### config.mk
export PLATFORM = ihp-sg13g2
export DESIGN_NAME = comparador_serial
export DESIGN_NICKNAME = d
export VERILOG_FILES = /design/src/rtl/comparador_serial.sv
export SDC_FILE = /design/constraint.sdc
export NUM_CORES = 1
export LEC_CHECK = 0
export ABC_AREA = 0
export BUFFER_PORTS_ARGS = -buffer_cell sg13g2_buf_2
export CAP_MARGIN = 20
export CELL_PAD_IN_SITES_DETAIL_PLACEMENT = 1
export CELL_PAD_IN_SITES_GLOBAL_PLACEMENT = 1
export CORE_ASPECT_RATIO = 0.7
export CORE_MARGIN = 22
export CORE_UTILIZATION = 47
export DETAILED_ROUTE_END_ITERATION = 8
export PLACE_DENSITY_LB_ADDON = 0.12
export SLEW_MARGIN = 0
export SYNTH_ARGS = -nofsm -noshare
export SYNTH_HDL_FRONTEND = slang
export SYNTH_SLANG_ARGS = --single-unit
### constraint.sdc
create_clock -name clk -period 2.1 [get_ports clk]
set_input_delay 0.42 -clock clk [delete_from_list [all_inputs] [get_ports clk]]
set_output_delay 0.42 -clock clk [all_outputs]
set_load 0.05 [all_outputs]
### src/rtl/comparador_serial.sv
`default_nettype none
// ============================================================================
// Module   : comparador_serial
// Brief    : Serial cascadable magnitude comparator. It compares one slice per
//            clock, starting at the MSB slice, and stops at the first unequal
//            slice. Define SIGNED_CMP_EN for a two's-complement compare.
// Revision : 1.0 - initial release
// ============================================================================
module comparador_serial #(
  parameter int WIDTH = 32,
  parameter int SLICE = 4
) (
  input  logic             clk,
  input  logic             rst_n,
  input  logic             start,
  input  logic [WIDTH-1:0] A,
  input  logic [WIDTH-1:0] B,
  input  logic             G_IN,
  input  logic             L_IN,
  input  logic             E_IN,
  output logic             busy,
  output logic             done,
  output logic             G,
  output logic             L,
  output logic             E
);

  localparam int c_N  = WIDTH / SLICE;
  localparam int c_IW = (c_N > 1) ? $clog2(c_N) : 1;
  localparam logic [c_IW-1:0] c_LAST = c_IW'(c_N - 1);
  localparam logic [c_IW-1:0] c_ONE  = c_IW'(1);

  generate
    if (SLICE < 1 || WIDTH < SLICE || (WIDTH % SLICE) != 0) begin : g_param_check
      $error("comparador_serial: WIDTH must be a positive multiple of SLICE");
    end
  endgenerate

  typedef enum logic [0:0] {
    S_IDLE = 1'b0,
    S_CMP  = 1'b1
  } state_t;

  state_t           r_state;
  state_t           w_state_nxt;
  logic [WIDTH-1:0] r_a;
  logic [WIDTH-1:0] r_b;
  logic             r_gin;
  logic             r_lin;
  logic             r_ein;
  logic [c_IW-1:0]  r_idx;
  logic             r_done;
  logic             r_g;
  logic             r_l;
  logic             r_e;

  logic [SLICE-1:0] w_sa;
  logic [SLICE-1:0] w_sb;
  logic             w_ld;
  logic             w_fin;
  logic             w_dec;
  logic             w_g_nxt;
  logic             w_l_nxt;
  logic             w_e_nxt;

  // The slice under test. In signed mode, flipping the sign bit of the MSB
  // slice turns a two's-complement order into an unsigned order.
  always_comb begin
    w_sa = r_a[int'(r_idx)*SLICE +: SLICE];
    w_sb = r_b[int'(r_idx)*SLICE +: SLICE];
`ifdef SIGNED_CMP_EN
    if (r_idx == c_LAST) begin
      w_sa[SLICE-1] = ~w_sa[SLICE-1];
      w_sb[SLICE-1] = ~w_sb[SLICE-1];
    end
`endif
  end

  always_ff @(posedge clk or negedge rst_n) begin
    if (!rst_n) begin
      r_state <= S_IDLE;
    end else begin
      r_state <= w_state_nxt;
    end
  end

  always_comb begin
    w_state_nxt = r_state;
    w_ld        = 1'b0;
    w_fin       = 1'b0;
    w_dec       = 1'b0;
    w_g_nxt     = r_gin;
    w_l_nxt     = r_lin;
    w_e_nxt     = r_ein;
    case (r_state)
      S_IDLE: begin
        if (start) begin
          w_ld        = 1'b1;
          w_state_nxt = S_CMP;
        end
      end
      S_CMP: begin
        if (w_sa != w_sb) begin
          w_g_nxt     = (w_sa > w_sb);
          w_l_nxt     = (w_sa < w_sb);
          w_e_nxt     = 1'b0;
          w_fin       = 1'b1;
          w_state_nxt = S_IDLE;
        end else if (r_idx == '0) begin
          w_fin       = 1'b1;
          w_state_nxt = S_IDLE;
        end else begin
          w_dec = 1'b1;
        end
      end
      default: w_state_nxt = S_IDLE;
    endcase
  end

  always_ff @(posedge clk or negedge rst_n) begin
    if (!rst_n) begin
      r_a    <= '0;
      r_b    <= '0;
      r_gin  <= 1'b0;
      r_lin  <= 1'b0;
      r_ein  <= 1'b0;
      r_idx  <= '0;
      r_done <= 1'b0;
      r_g    <= 1'b0;
      r_l    <= 1'b0;
      r_e    <= 1'b0;
    end else begin
      r_done <= w_fin;
      if (w_ld) begin
        r_a   <= A;
        r_b   <= B;
        r_gin <= G_IN;
        r_lin <= L_IN;
        r_ein <= E_IN;
        r_idx <= c_LAST;
      end else if (w_dec) begin
        r_idx <= r_idx - c_ONE;
      end
      // Results are held across later starts until the next completion.
      if (w_fin) begin
        r_g <= w_g_nxt;
        r_l <= w_l_nxt;
        r_e <= w_e_nxt;
      end
    end
  end

  assign busy = (r_state == S_CMP);
  assign done = r_done;
  assign G    = r_g;
  assign L    = r_l;
  assign E    = r_e;

endmodule
`default_nettype wire

; Word level (Yosys, flattened, before mapping)
; Cells that the tools add are included.
[totals]
register_bits = 75
output_inout_bits = 5
word_cells = 37
in_bits = 70
[classes]
n_lt_le_gt_ge = 2
n_mux = 17
shifts = 2
eq_ne = 1
n_reduce_logical = 2
n_bitwise = 1
add_sub_neg = 1
[op_table]
columns = op, count
row1 = variable part select 32 x 6 -> 4 bit, 2
row2 = two-way mux 1 bit, 14
row3 = two-way mux 3 bit, 2
row4 = greater-than comparator 4 bit, 1
row5 = less-than comparator 4 bit, 1
row6 = != test 4 bit, 1
row7 = logical NOT 3 bit, 1
row8 = "subtractor 3 x 1 -> 3 bit, second input constant", 1
row9 = case mux 1 bit (2 select lines), 1
row10 = nonzero test 2 bit, 1
row11 = NOT 1 bit, 1

; Depth between registers and ports, before layout
; Gate-level depths: netlist (run 1).
[depth]
depth_word = 6
depth_mapped = 9
depth_no_buf = 7

; Worst setup path before layout (run 1)
; Ideal clock, no wire load.
[synth_path]
kind = flip-flop to flip-flop
startpoint = register r_idx[2]
endpoint = register r_idx[1]
period_less_slack_ns = 1.532
path_stages_with_launch = 10
arrival_time_ns = 1.411
required_ns = 1.978
setup_ns = 0.122
n_path_buf = 2
setup_slack_ns = 0.568
path_cell_list = dfrbpq_1 -> buf_16 -> buf_16 -> mux4_1 -> mux2_2 -> xnor2_1 -> nand4_1 -> or2_1 -> nor2_2 -> mux2_1
[synth_between]
elab_chain_len = 5
elab_cells_between_ends = 8
classes_between = 1 x eq/ne / 2 x shift / 3 x mux / 2 x reduce/logical
[synth_lines]
columns = element, line_no
row1 = start: declaration, 51  ; logic [c_IW-1:0] r_idx;
row2 = start signal: assignment, 140  ; r_idx <= c_LAST;
row3 = start signal: assignment, 142  ; r_idx <= r_idx - c_ONE;
row4 = variable part select 32 x 6 -> 4 bit (tied with other cells), 69  ; w_sa = r_a[int'(r_idx)*SLICE +: SLICE];
row5 = != test 4 bit / two-way mux 1 bit (equally long branches), "103, 109"
row6 = two-way mux 1 bit (*), 103  ; if (w_sa != w_sb) begin
row7 = two-way mux 1 bit (*), 95  ; case (r_state)
row8 = nonzero test 2 bit (no line) (*), n/a
; Every way passes the cells marked *; elsewhere a longest branch is shown, timed or not.
; A chain may end at the register's enable or synchronous reset.

; Final worst setup path (run 1)
[layout_path]
startpoint = register r_idx[2]
endpoint = register r_g (netlist: G)
[layout_between]
elab_chain_len = 4
elab_cells_between_ends = 10
classes_between = 1 x order compare / 1 x eq/ne / 2 x shift / 5 x mux / 1 x reduce/logical
[layout_lines]
columns = element, line_no
row1 = variable part select 32 x 6 -> 4 bit (tied with other cells), 69
row2 = greater-than comparator 4 bit (tied with other cells), 104  ; w_g_nxt = (w_sa > w_sb);
row3 = two-way mux 1 bit, 103
row4 = two-way mux 1 bit, 95
row5 = end signal: assignment, 146  ; r_g <= w_g_nxt;
row6 = end: declaration, 53  ; logic r_g;
; Parallel ways exist; a longest one is shown, timed or not.

==> results of run 1 <==
## cells in the mapped netlist (all sizes together)
| cell | instances | area share |
|---|---|---|
| nor2 | 3 | 0.0040 |
| o21ai | 3 | 0.0043 |
| dfrbpq | 75 | 0.58 |
| nor4 | 1 | 0.0017 |
| or3 | 1 | 0.0020 |
| buf | 14 | 0.034 |
| mux4 | 16 | 0.097 |
| xnor2 | 4 | 0.0092 |
| inv | 6 | 0.0052 |
| or4 | 1 | 0.0026 |
| nor3 | 1 | 0.0014 |
| or2 | 3 | 0.0043 |
| mux2 | 77 | 0.22 |
| nand4 | 1 | 0.0017 |
| nand2b | 2 | 0.0029 |
| a21oi | 3 | 0.0052 |
| a22oi | 4 | 0.0069 |
| nand2 | 6 | 0.0069 |
| a221oi | 1 | 0.0023 |
| nor2b | 2 | 0.0029 |
## routing by layer
layer   up-vias  global-route usage  part of all wire
Metal5        -                   0                 0
Metal4        0                   0            0.0050
Metal3       17               0.113              0.50
Metal2     1051               0.153              0.50
Metal1     1137                   -                 -
## how the worst max path moves through the flow
stage          startpoint  slack (ns)  endpoint  cells past startpoint
5_1_grt          r_idx[2]        0.27         G                      9
2_1_floorplan    r_idx[2]        0.57  r_idx[1]                      9
6_report         r_idx[2]        0.40         G                      9
3_3_place_gp     r_idx[2]        0.49  r_idx[1]                      8
3_5_place_dp     r_idx[2]        0.40         G                      9
4_1_cts          r_idx[2]        0.38         G                      9
## power breakdown
group,switching [uW],internal (uW)
clock,377,581
sequential,195,2550
combinational,401,587
## registers in the layout, summed over array words and instances, names as in the netlist
| name | flops |
|---|---|
| r_a | 32 |
| r_b | 32 |
| r_idx | 3 |
| E | 1 |
| G | 1 |
| L | 1 |
| busy | 1 |
| done | 1 |
| r_ein | 1 |
| r_gin | 1 |
| r_lin | 1 |
## layout make-up
type,instances,area (um^2),share of cell area
Timing Repair Buffer,108,922,0.124
Multi-Input combinational cell,129,2380,0.320
Inverter,6,32.7,0.00440
Clock inverter,5,27.2,0.00366
Clock buffer,17,392,0.0528
Sequential cell,75,3670,0.495
## critical path, stage by stage, from the launching register on
cell      delay (ns)
dfrbpq_1        0.22
buf_2           0.24
mux4_1          0.29
mux2_1          0.17
xnor2_1         0.10
nand4_1         0.15
buf_1           0.14
a21oi_1         0.14
nand2_1         0.09
o21ai_1         0.04
## logic make-up (layout without fill, tap and decap cells)
kind of cell,Yosys count,after routing,share of synthesized area
buffers and inverters,20,136,0.0392
DFF,75,75,0.583
and+or+nand+nor,21,21,0.0305
AOI/OAI and AO/OA,11,11,0.0187
muxes,93,93,0.319
xor gates and xnor gates,4,4,0.00921
## through the flow
step	hold slack, ns	util
after floorplan	0.271	-
after global placement	0.277	0.537
after detailed placement	0.295	0.537
after CTS	0.260	0.569
after global routing	0.245	0.569
final	0.273	0.569
==> flow_metrics.tcl, run 1 <==
set metrics [dict create \
    die-area_um2 25700 \
    clockRootBuffer "buf_4" \
    fin_tns_setup_ns 0 \
    r2r_end "G" \
    clk_latency_ns 0.34 \
    diodes 0 \
    dieWidth_um 182 \
    powerDensity_nw_per_um2 632 \
    cts_tree "done" \
    worst_clock_skew_ns 0.00378 \
    drive_above_1_share 0.291 \
    power.total_uw 4690 \
    hold_viol_final 0 \
    hold_path_end "r_b[16]" \
    postCtsSetupBuffers 0 \
    synth_fp_nets 294 \
    wire_per_inst_um 34.8 \
    outcome "finished, violations left" \
    required_ns 2.31 \
    clock-sinks 75 \
    fin_area_um2 7430 \
    die-height_um 141 \
    start_util 0.482 \
    drt_iter0_markers 85 \
    endpoint_kind "register" \
    synthCells 224 \
    wl_metal2_mm 5.90 \
    ys_types 26 \
    antenna_found_initial 0 \
    worst_pin_slew_ns 0.421 \
    track_usage 0.0655 \
    holdBufCountCts 0 \
    p_leak_uw 0.383 \
    worstPathArrival_ns 1.91 \
    critPathKind "reg2reg" \
    grt_pass1_vias 2603 \
    routabilityCongestion 0.514 \
    grt-ovfl-total 0 \
    cts_resized 0 \
    drc 0 \
    io_buffers 74 \
    vias_per_cell 6.49 \
    fin_crit_ns 1.70 \
    ys_seq_elements 75 \
    timing.rr.start "r_idx[2]" \
    irDropWorstVdd_uv 3990 \
    most-common-layout-cells "76 x buf_2, 75 x dfrbpq_1, 74 x mux2_1, 32 x buf_1" \
    layout_setup_ws_ns 0.399 \
    syn_to_final_growth_pct 17.9 \
    h-tree-depth 4 \
    fmax_ghz 0.588 \
    setup_viol 0 \
    grt_max_degree 17 \
    min_from "B[16]" \
    rr_worst_depth 9 \
    relSlewSlack 0.832 \
    path_clk_slew_ns 0.03 \
    taps 0 \
    n_fill_cell 741 \
    rsz0062_at_grt "no" \
    ant_nets 0 \
    grt_pass1_wl_mm 18.3 \
    startpoint_type "register" \
    yosys_warnings 1 \
    numCtsBuffers 17 \
    fin_cells 340 \
    clk_path_buf_depth 2 \
    wirelength_mm 11.8 \
    coreArea_um2 13100 \
    reg2reg_slack_ns 0.40 \
    drtPass1Iterations 4 \
    dp_slack_ns 0.395 \
    vias 2205 \
    io_pins 75 \
    seq_area_frac_synth 0.583 \
    metal4_length_um 59 \
    mostFrequentLayoutCell "buf_2" \
    syn_avg_cell_area_um2 28.1 \
    synth_area_um2 6300 \
    worst_hold_path.num_cells 2 \
    min_path_type "in2reg" \
    rows 25 \
    slew_violations 0 \
    finalCritPeriodShare 0.810 \
    critPathMaxFanout 8 \
    dp_hpwl_mm 9.32 \
    dp_cells 318 \
    drv_cap 0 \
    placed_area_um2 7010 \
    drv_fanout 1 \
    violations "fanout limit" \
    metal3_length_mm 5.88 \
    final_nets 407 \
]
(Power assumes the default switching activity.)
==> run 2, diff against run 1 <==
clock period = 1.7 ns   (was 2.1 ns; I/O delays follow)
==> run 2 against run 1 <==
  * The run still ends with fanout limit unresolved
  * Clock skew about the same
  * Worst hold slack lost 0.085 ns
  * Critical path depth shrank 1
  * Sequential power rose by 23%
  * Maximum frequency rose by 8.1%
  * Utilization rose by 0.47 points
  * Sequential cell count unchanged
  * Combinational power grew 23%
  * Final cell count is 0.88% higher
  * Power increased by 23%
==> flow_metrics.tcl, run 2 (synthesis gave the netlist of run 1 again) <==
set metrics [dict create \
    finalCritPeriodShare 0.925 \
    vias_per_cell 6.30 \
    diodes 0 \
    antenna_found_initial 0 \
    max_stage_delay_ns 0.23 \
    fin_crit_ns 1.57 \
    endpoint_kind "register" \
    die-height_um 141 \
    crit_chain "buf_8 -> mux4_1 -> mux2_1 -> xnor2_1 -> nand4_1 -> or2_1 -> nor2_2 -> mux2_1" \
    drv_fanout 1 \
    rows 25 \
    top_regs "r_a: 32 flops, r_b: 32 flops, r_idx: 3 flops" \
    rsz0062_at_grt "no" \
    grt_pass1_wl_mm 17.4 \
    p_leak_uw 0.378 \
    drc 0 \
    startpoint_type "register" \
    min_path_type "in2reg" \
    grt_pass1_vias 2567 \
    clk_path_buf_depth 2 \
    taps 0 \
    syn_to_final_growth_pct 18.9 \
    wire_per_inst_um 33.2 \
    drt_iter0_markers 71 \
    worst_clock_skew_ns 0.00366 \
    numCtsBuffers 17 \
    io_buffers 74 \
    crit_family "multiplexers" \
    die-area_um2 25700 \
    dp_hpwl_mm 9.12 \
    routabilityCongestion 0.518 \
    required_ns 1.93 \
    postCtsSetupBuffers 0 \
    drv_cap 0 \
    clk_latency_ns 0.34 \
    layout_setup_ws_ns 0.127 \
    cp_num_buf_inv 1 \
    cp_slowest_cell "dfrbpq_2" \
    fin_tns_setup_ns 0 \
    coreArea_um2 13100 \
    violations "fanout limit" \
    hold_viol_final 0 \
    dp_slack_ns 0.0658 \
    wirelength_mm 11.4 \
    drtPass1Iterations 4 \
    drive_above_1_share 0.306 \
    irDropWorstVdd_uv 10600 \
    worst_pin_slew_ns 0.411 \
    setup_viol 0 \
    track_usage 0.0627 \
    final_nets 410 \
    reg2reg_slack_ns 0.13 \
    clockRootBuffer "buf_4" \
    start_util 0.482 \
    critPathKind "reg2reg" \
    worstPathArrival_ns 1.80 \
    powerDensity_nw_per_um2 772 \
    clock-sinks 75 \
    cpMostUsedCell "mux2_1" \
    io_pins 75 \
    ant_nets 0 \
    vias 2160 \
    critPathMaxFanout 8 \
    grt-ovfl-total 0 \
    grt_max_degree 17 \
    most-common-layout-cells "79 x buf_2, 74 x dfrbpq_1, 74 x mux2_1, 30 x buf_1, 18 x buf_8" \
    dieWidth_um 182 \
    h-tree-depth 4 \
    fmax_ghz 0.636 \
    path_clk_slew_ns 0.03 \
    cts_tree "done" \
    relSlewSlack 0.836 \
    slew_violations 0 \
    outcome "finished, violations left" \
    mostFrequentLayoutCell "buf_2" \
]
## run 2: final timing paths
| kind | startpoint | to | cells past startpoint |
|---|---|---|---|
| max in group asynchronous | rst_n | r_a[29] | 3 |
| hold / removal | A[14] | r_a[14] | 2 |
| setup / recovery | r_idx[2] | r_idx[1] | 8 |
| setup reg to reg | r_idx[2] | r_idx[1] | 8 |
| min in group asynchronous | rst_n | r_b[4] | 1 |
| hold reg to reg | E | E | 2 |
## run 2: layout make-up
cell class / count / area (um^2)
clock inverters: 5 / 27.2
repair buffers: 111 / 982
inverters: 6 / 32.7
fillers: 743 / 5570
multi-input cells: 129 / 2380
clock buffers: 17 / 392
flip-flops and latches: 75 / 3680
## run 2: metal layers
layer / up-vias / wire [um] / track usage
Metal5: - / 0 / 0
Metal4: 0 / 5 / 0
Metal2: 1009 / 5780 / 0.143
Metal3: 4 / 5620 / 0.111
Metal1: 1147 / - / -
## run 2: power by group
part | switching, uW | internal, uW
Sequential | 230 | 3150
Combinational | 493 | 730
Clock | 461 | 718
## run 2: worst register-to-register path, stage by stage (launching register included)
cell and delay (ns):
dfrbpq_2 0.23, buf_8 0.12, mux4_1 0.23, mux2_1 0.17
xnor2_1 0.12, nand4_1 0.16, or2_1 0.19, nor2_2 0.08
mux2_1 0.16
## run 2: stage by stage
stage	std cells	instance area [um^2]	total power, uW	util	hold WS, ns
6_report	343	7490	5780	0.573	0.188
5_1_grt	343	7490	6030	0.573	0.152
4_1_cts	343	7490	5830	0.573	0.175
3_5_place_dp	321	7070	4630	0.541	0.285
3_3_place_gp	321	7070	4620	0.541	0.276
2_1_floorplan	224	6300	4280	-	0.271
## run 2: timing repair
| item | in CTS | in global routing |
|---|---|---|
| endpoints found under the hold margin | 0 | 0 |
| setup endpoints to repair | 0 | 4 |
| resized for setup | 0 | 1 |
| hold buffers | 0 | 0 |
==> run 3, diff against run 2 <==
==> constraint.sdc (replaced) <==
create_clock -name clk -period 1.7 [get_ports clk]
set_input_delay 0.255 -clock clk [delete_from_list [all_inputs] [get_ports clk]]
set_output_delay 0.255 -clock clk [all_outputs]
set_load 0.05 [all_outputs]
==> run 3 against run 2 <==
  * The run still ends with fanout limit unresolved
  * Sequential cell count stayed put
  * Critical path depth is the same
  * Non-clock buffer count decreased by 2
  * Critical endpoint unchanged
  * Largest power group unchanged
==> flow_metrics.tcl, run 3 (synthesis gave the netlist of run 1 again) <==
set metrics [dict create \
    cp_num_buf_inv 1 \
    irDropWorstVdd_uv 7190 \
    syn_to_final_growth_pct 18.6 \
    dp_hpwl_mm 9.12 \
    swShare 0.203 \
    violations "fanout limit" \
    fin_tns_setup_ns 0 \
    coreArea_um2 13100 \
    p_comb_frac 0.210 \
    p_leak_uw 0.376 \
    drc 0 \
    worst_pin_slew_ns 0.416 \
    clk_path_buf_depth 2 \
    io_buffers 74 \
    power.switching_uw 1170 \
    diodes 0 \
    metal4_usage 0 \
    routabilityCongestion 0.515 \
    dieWidth_um 182 \
    postCtsSetupBuffers 0 \
    slew_violations 0 \
    outcome "finished, violations left" \
    busiest_layer "Metal2" \
    fmax_ghz 0.646 \
    drt_iter0_markers 95 \
    metal3_usage 0.111 \
    antenna_found_initial 0 \
    power.total_uw 5760 \
    grt_pass1_wl_mm 17.6 \
    path_clk_slew_ns 0.03 \
    fin_crit_ns 1.55 \
    startpoint_type "register" \
    clockRootBuffer "buf_4" \
    crit_family "multiplexers" \
    grt_max_degree 17 \
    fin_area_um2 7470 \
    finalCritPeriodShare 0.911 \
    wire_per_inst_um 33.5 \
    critPathKind "reg2reg" \
    rows 25 \
    worst_clock_skew_ns 0.00359 \
    drive_above_1_share 0.305 \
    die-height_um 141 \
    top_regs "r_a: 32 flops, r_b: 32 flops, r_idx: 3 flops" \
    grt_pass1_vias 2553 \
    clk_latency_ns 0.34 \
    wirelength_mm 11.4 \
    setup_viol 0 \
    most-common-layout-cells "78 x buf_2, 74 x dfrbpq_1, 74 x mux2_1, 29 x buf_1, 18 x buf_8" \
    grt-ovfl-total 0 \
    track_usage 0.0634 \
    cts_tree "done" \
    critPathMaxFanout 8 \
    numCtsBuffers 17 \
    die-area_um2 25700 \
    ant_nets 0 \
    intPower_uw 4590 \
    crit_chain "buf_8 -> mux4_1 -> mux2_1 -> xnor2_1 -> nand4_1 -> or2_1 -> nor2_2 -> mux2_1" \
    pwr-share-seq 0.585 \
    h-tree-depth 4 \
    powerDensity_nw_per_um2 771 \
    relSlewSlack 0.834 \
    placed_area_um2 7050 \
    drv_cap 0 \
    taps 0 \
    rsz0062_at_grt "no" \
    final_nets 408 \
    max_stage_delay_ns 0.25 \
    hold_viol_final 0 \
    power.clock.fraction 0.205 \
    vias 2130 \
    grtUsagemetal2 0.146 \
    endpoint_kind "register" \
    n_fill_cell 759 \
    cpMostUsedCell "mux2_1" \
    min_path_type "in2reg" \
    clock-sinks 75 \
    mostFrequentLayoutCell "buf_2" \
    vias_per_cell 6.25 \
    drtPass1Iterations 4 \
    start_util 0.482 \
    drv_fanout 1 \
    io_pins 75 \
    worstPathArrival_ns 1.77 \
    cp_slowest_cell "mux4_1" \
    required_ns 1.92 \
]
[run 3: final cells by class]
type                    count  area, um^2  area share
clock buffers              17         392      0.0524
clock inverters             5        27.2     0.00364
inverters                   6        32.7     0.00437
flip-flops and latches     75        3680       0.492
repair buffers            109         965       0.129
multi-input cells         129        2380       0.319
[run 3: timing repair]
action | in CTS | in global routing
hold endpoints to repair | 0 | 0
hold buffers | 0 | 0
setup endpoints to repair | 0 | 2
resized for setup | 0 | 1
[run 3: path summary, 6_finish.rpt]
path	end	startpoint	slack, ns	depth (start not counted)
hold / removal	r_a[27]	A[27]	0.11	2
min in group asynchronous	r_idx[2]	rst_n	0.19	1
setup reg to reg	r_idx[1]	r_idx[2]	0.15	8
max in group asynchronous	r_b[12]	rst_n	1.01	3
setup / recovery	r_idx[1]	r_idx[2]	0.15	8
hold reg to reg	G	G	0.29	2
[run 3: layer usage]
metal	up-vias	wire length (um)
Metal5	-	0
Metal4	0	91
Metal3	17	5710
Metal2	975	5610
Metal1	1138	-
[run 3: power groups by stage]
stage	combinational [uW]	clock [uW]	sequential [uW]
4_1_cts	1230	1200	3390
6_report	1210	1180	3370
2_1_floorplan	915	0	3370
5_1_grt	1320	1280	3430
3_3_place_gp	1190	0	3420
3_5_place_dp	1220	0	3400
[run 3: through the flow]
| stage | setup WS, ns | instances | util | hold WS [ns] |
|---|---|---|---|---|
| final | 0.152 | 341 | 0.572 | 0.107 |
| after global routing | 0.000893 | 341 | 0.572 | 0.0751 |
| after CTS | 0.0760 | 341 | 0.572 | 0.0929 |
| after detailed placement | 0.0887 | 319 | 0.540 | 0.286 |
| after global placement | 0.176 | 319 | 0.540 | 0.276 |
| after floorplan | 0.168 | 224 | - | 0.271 |
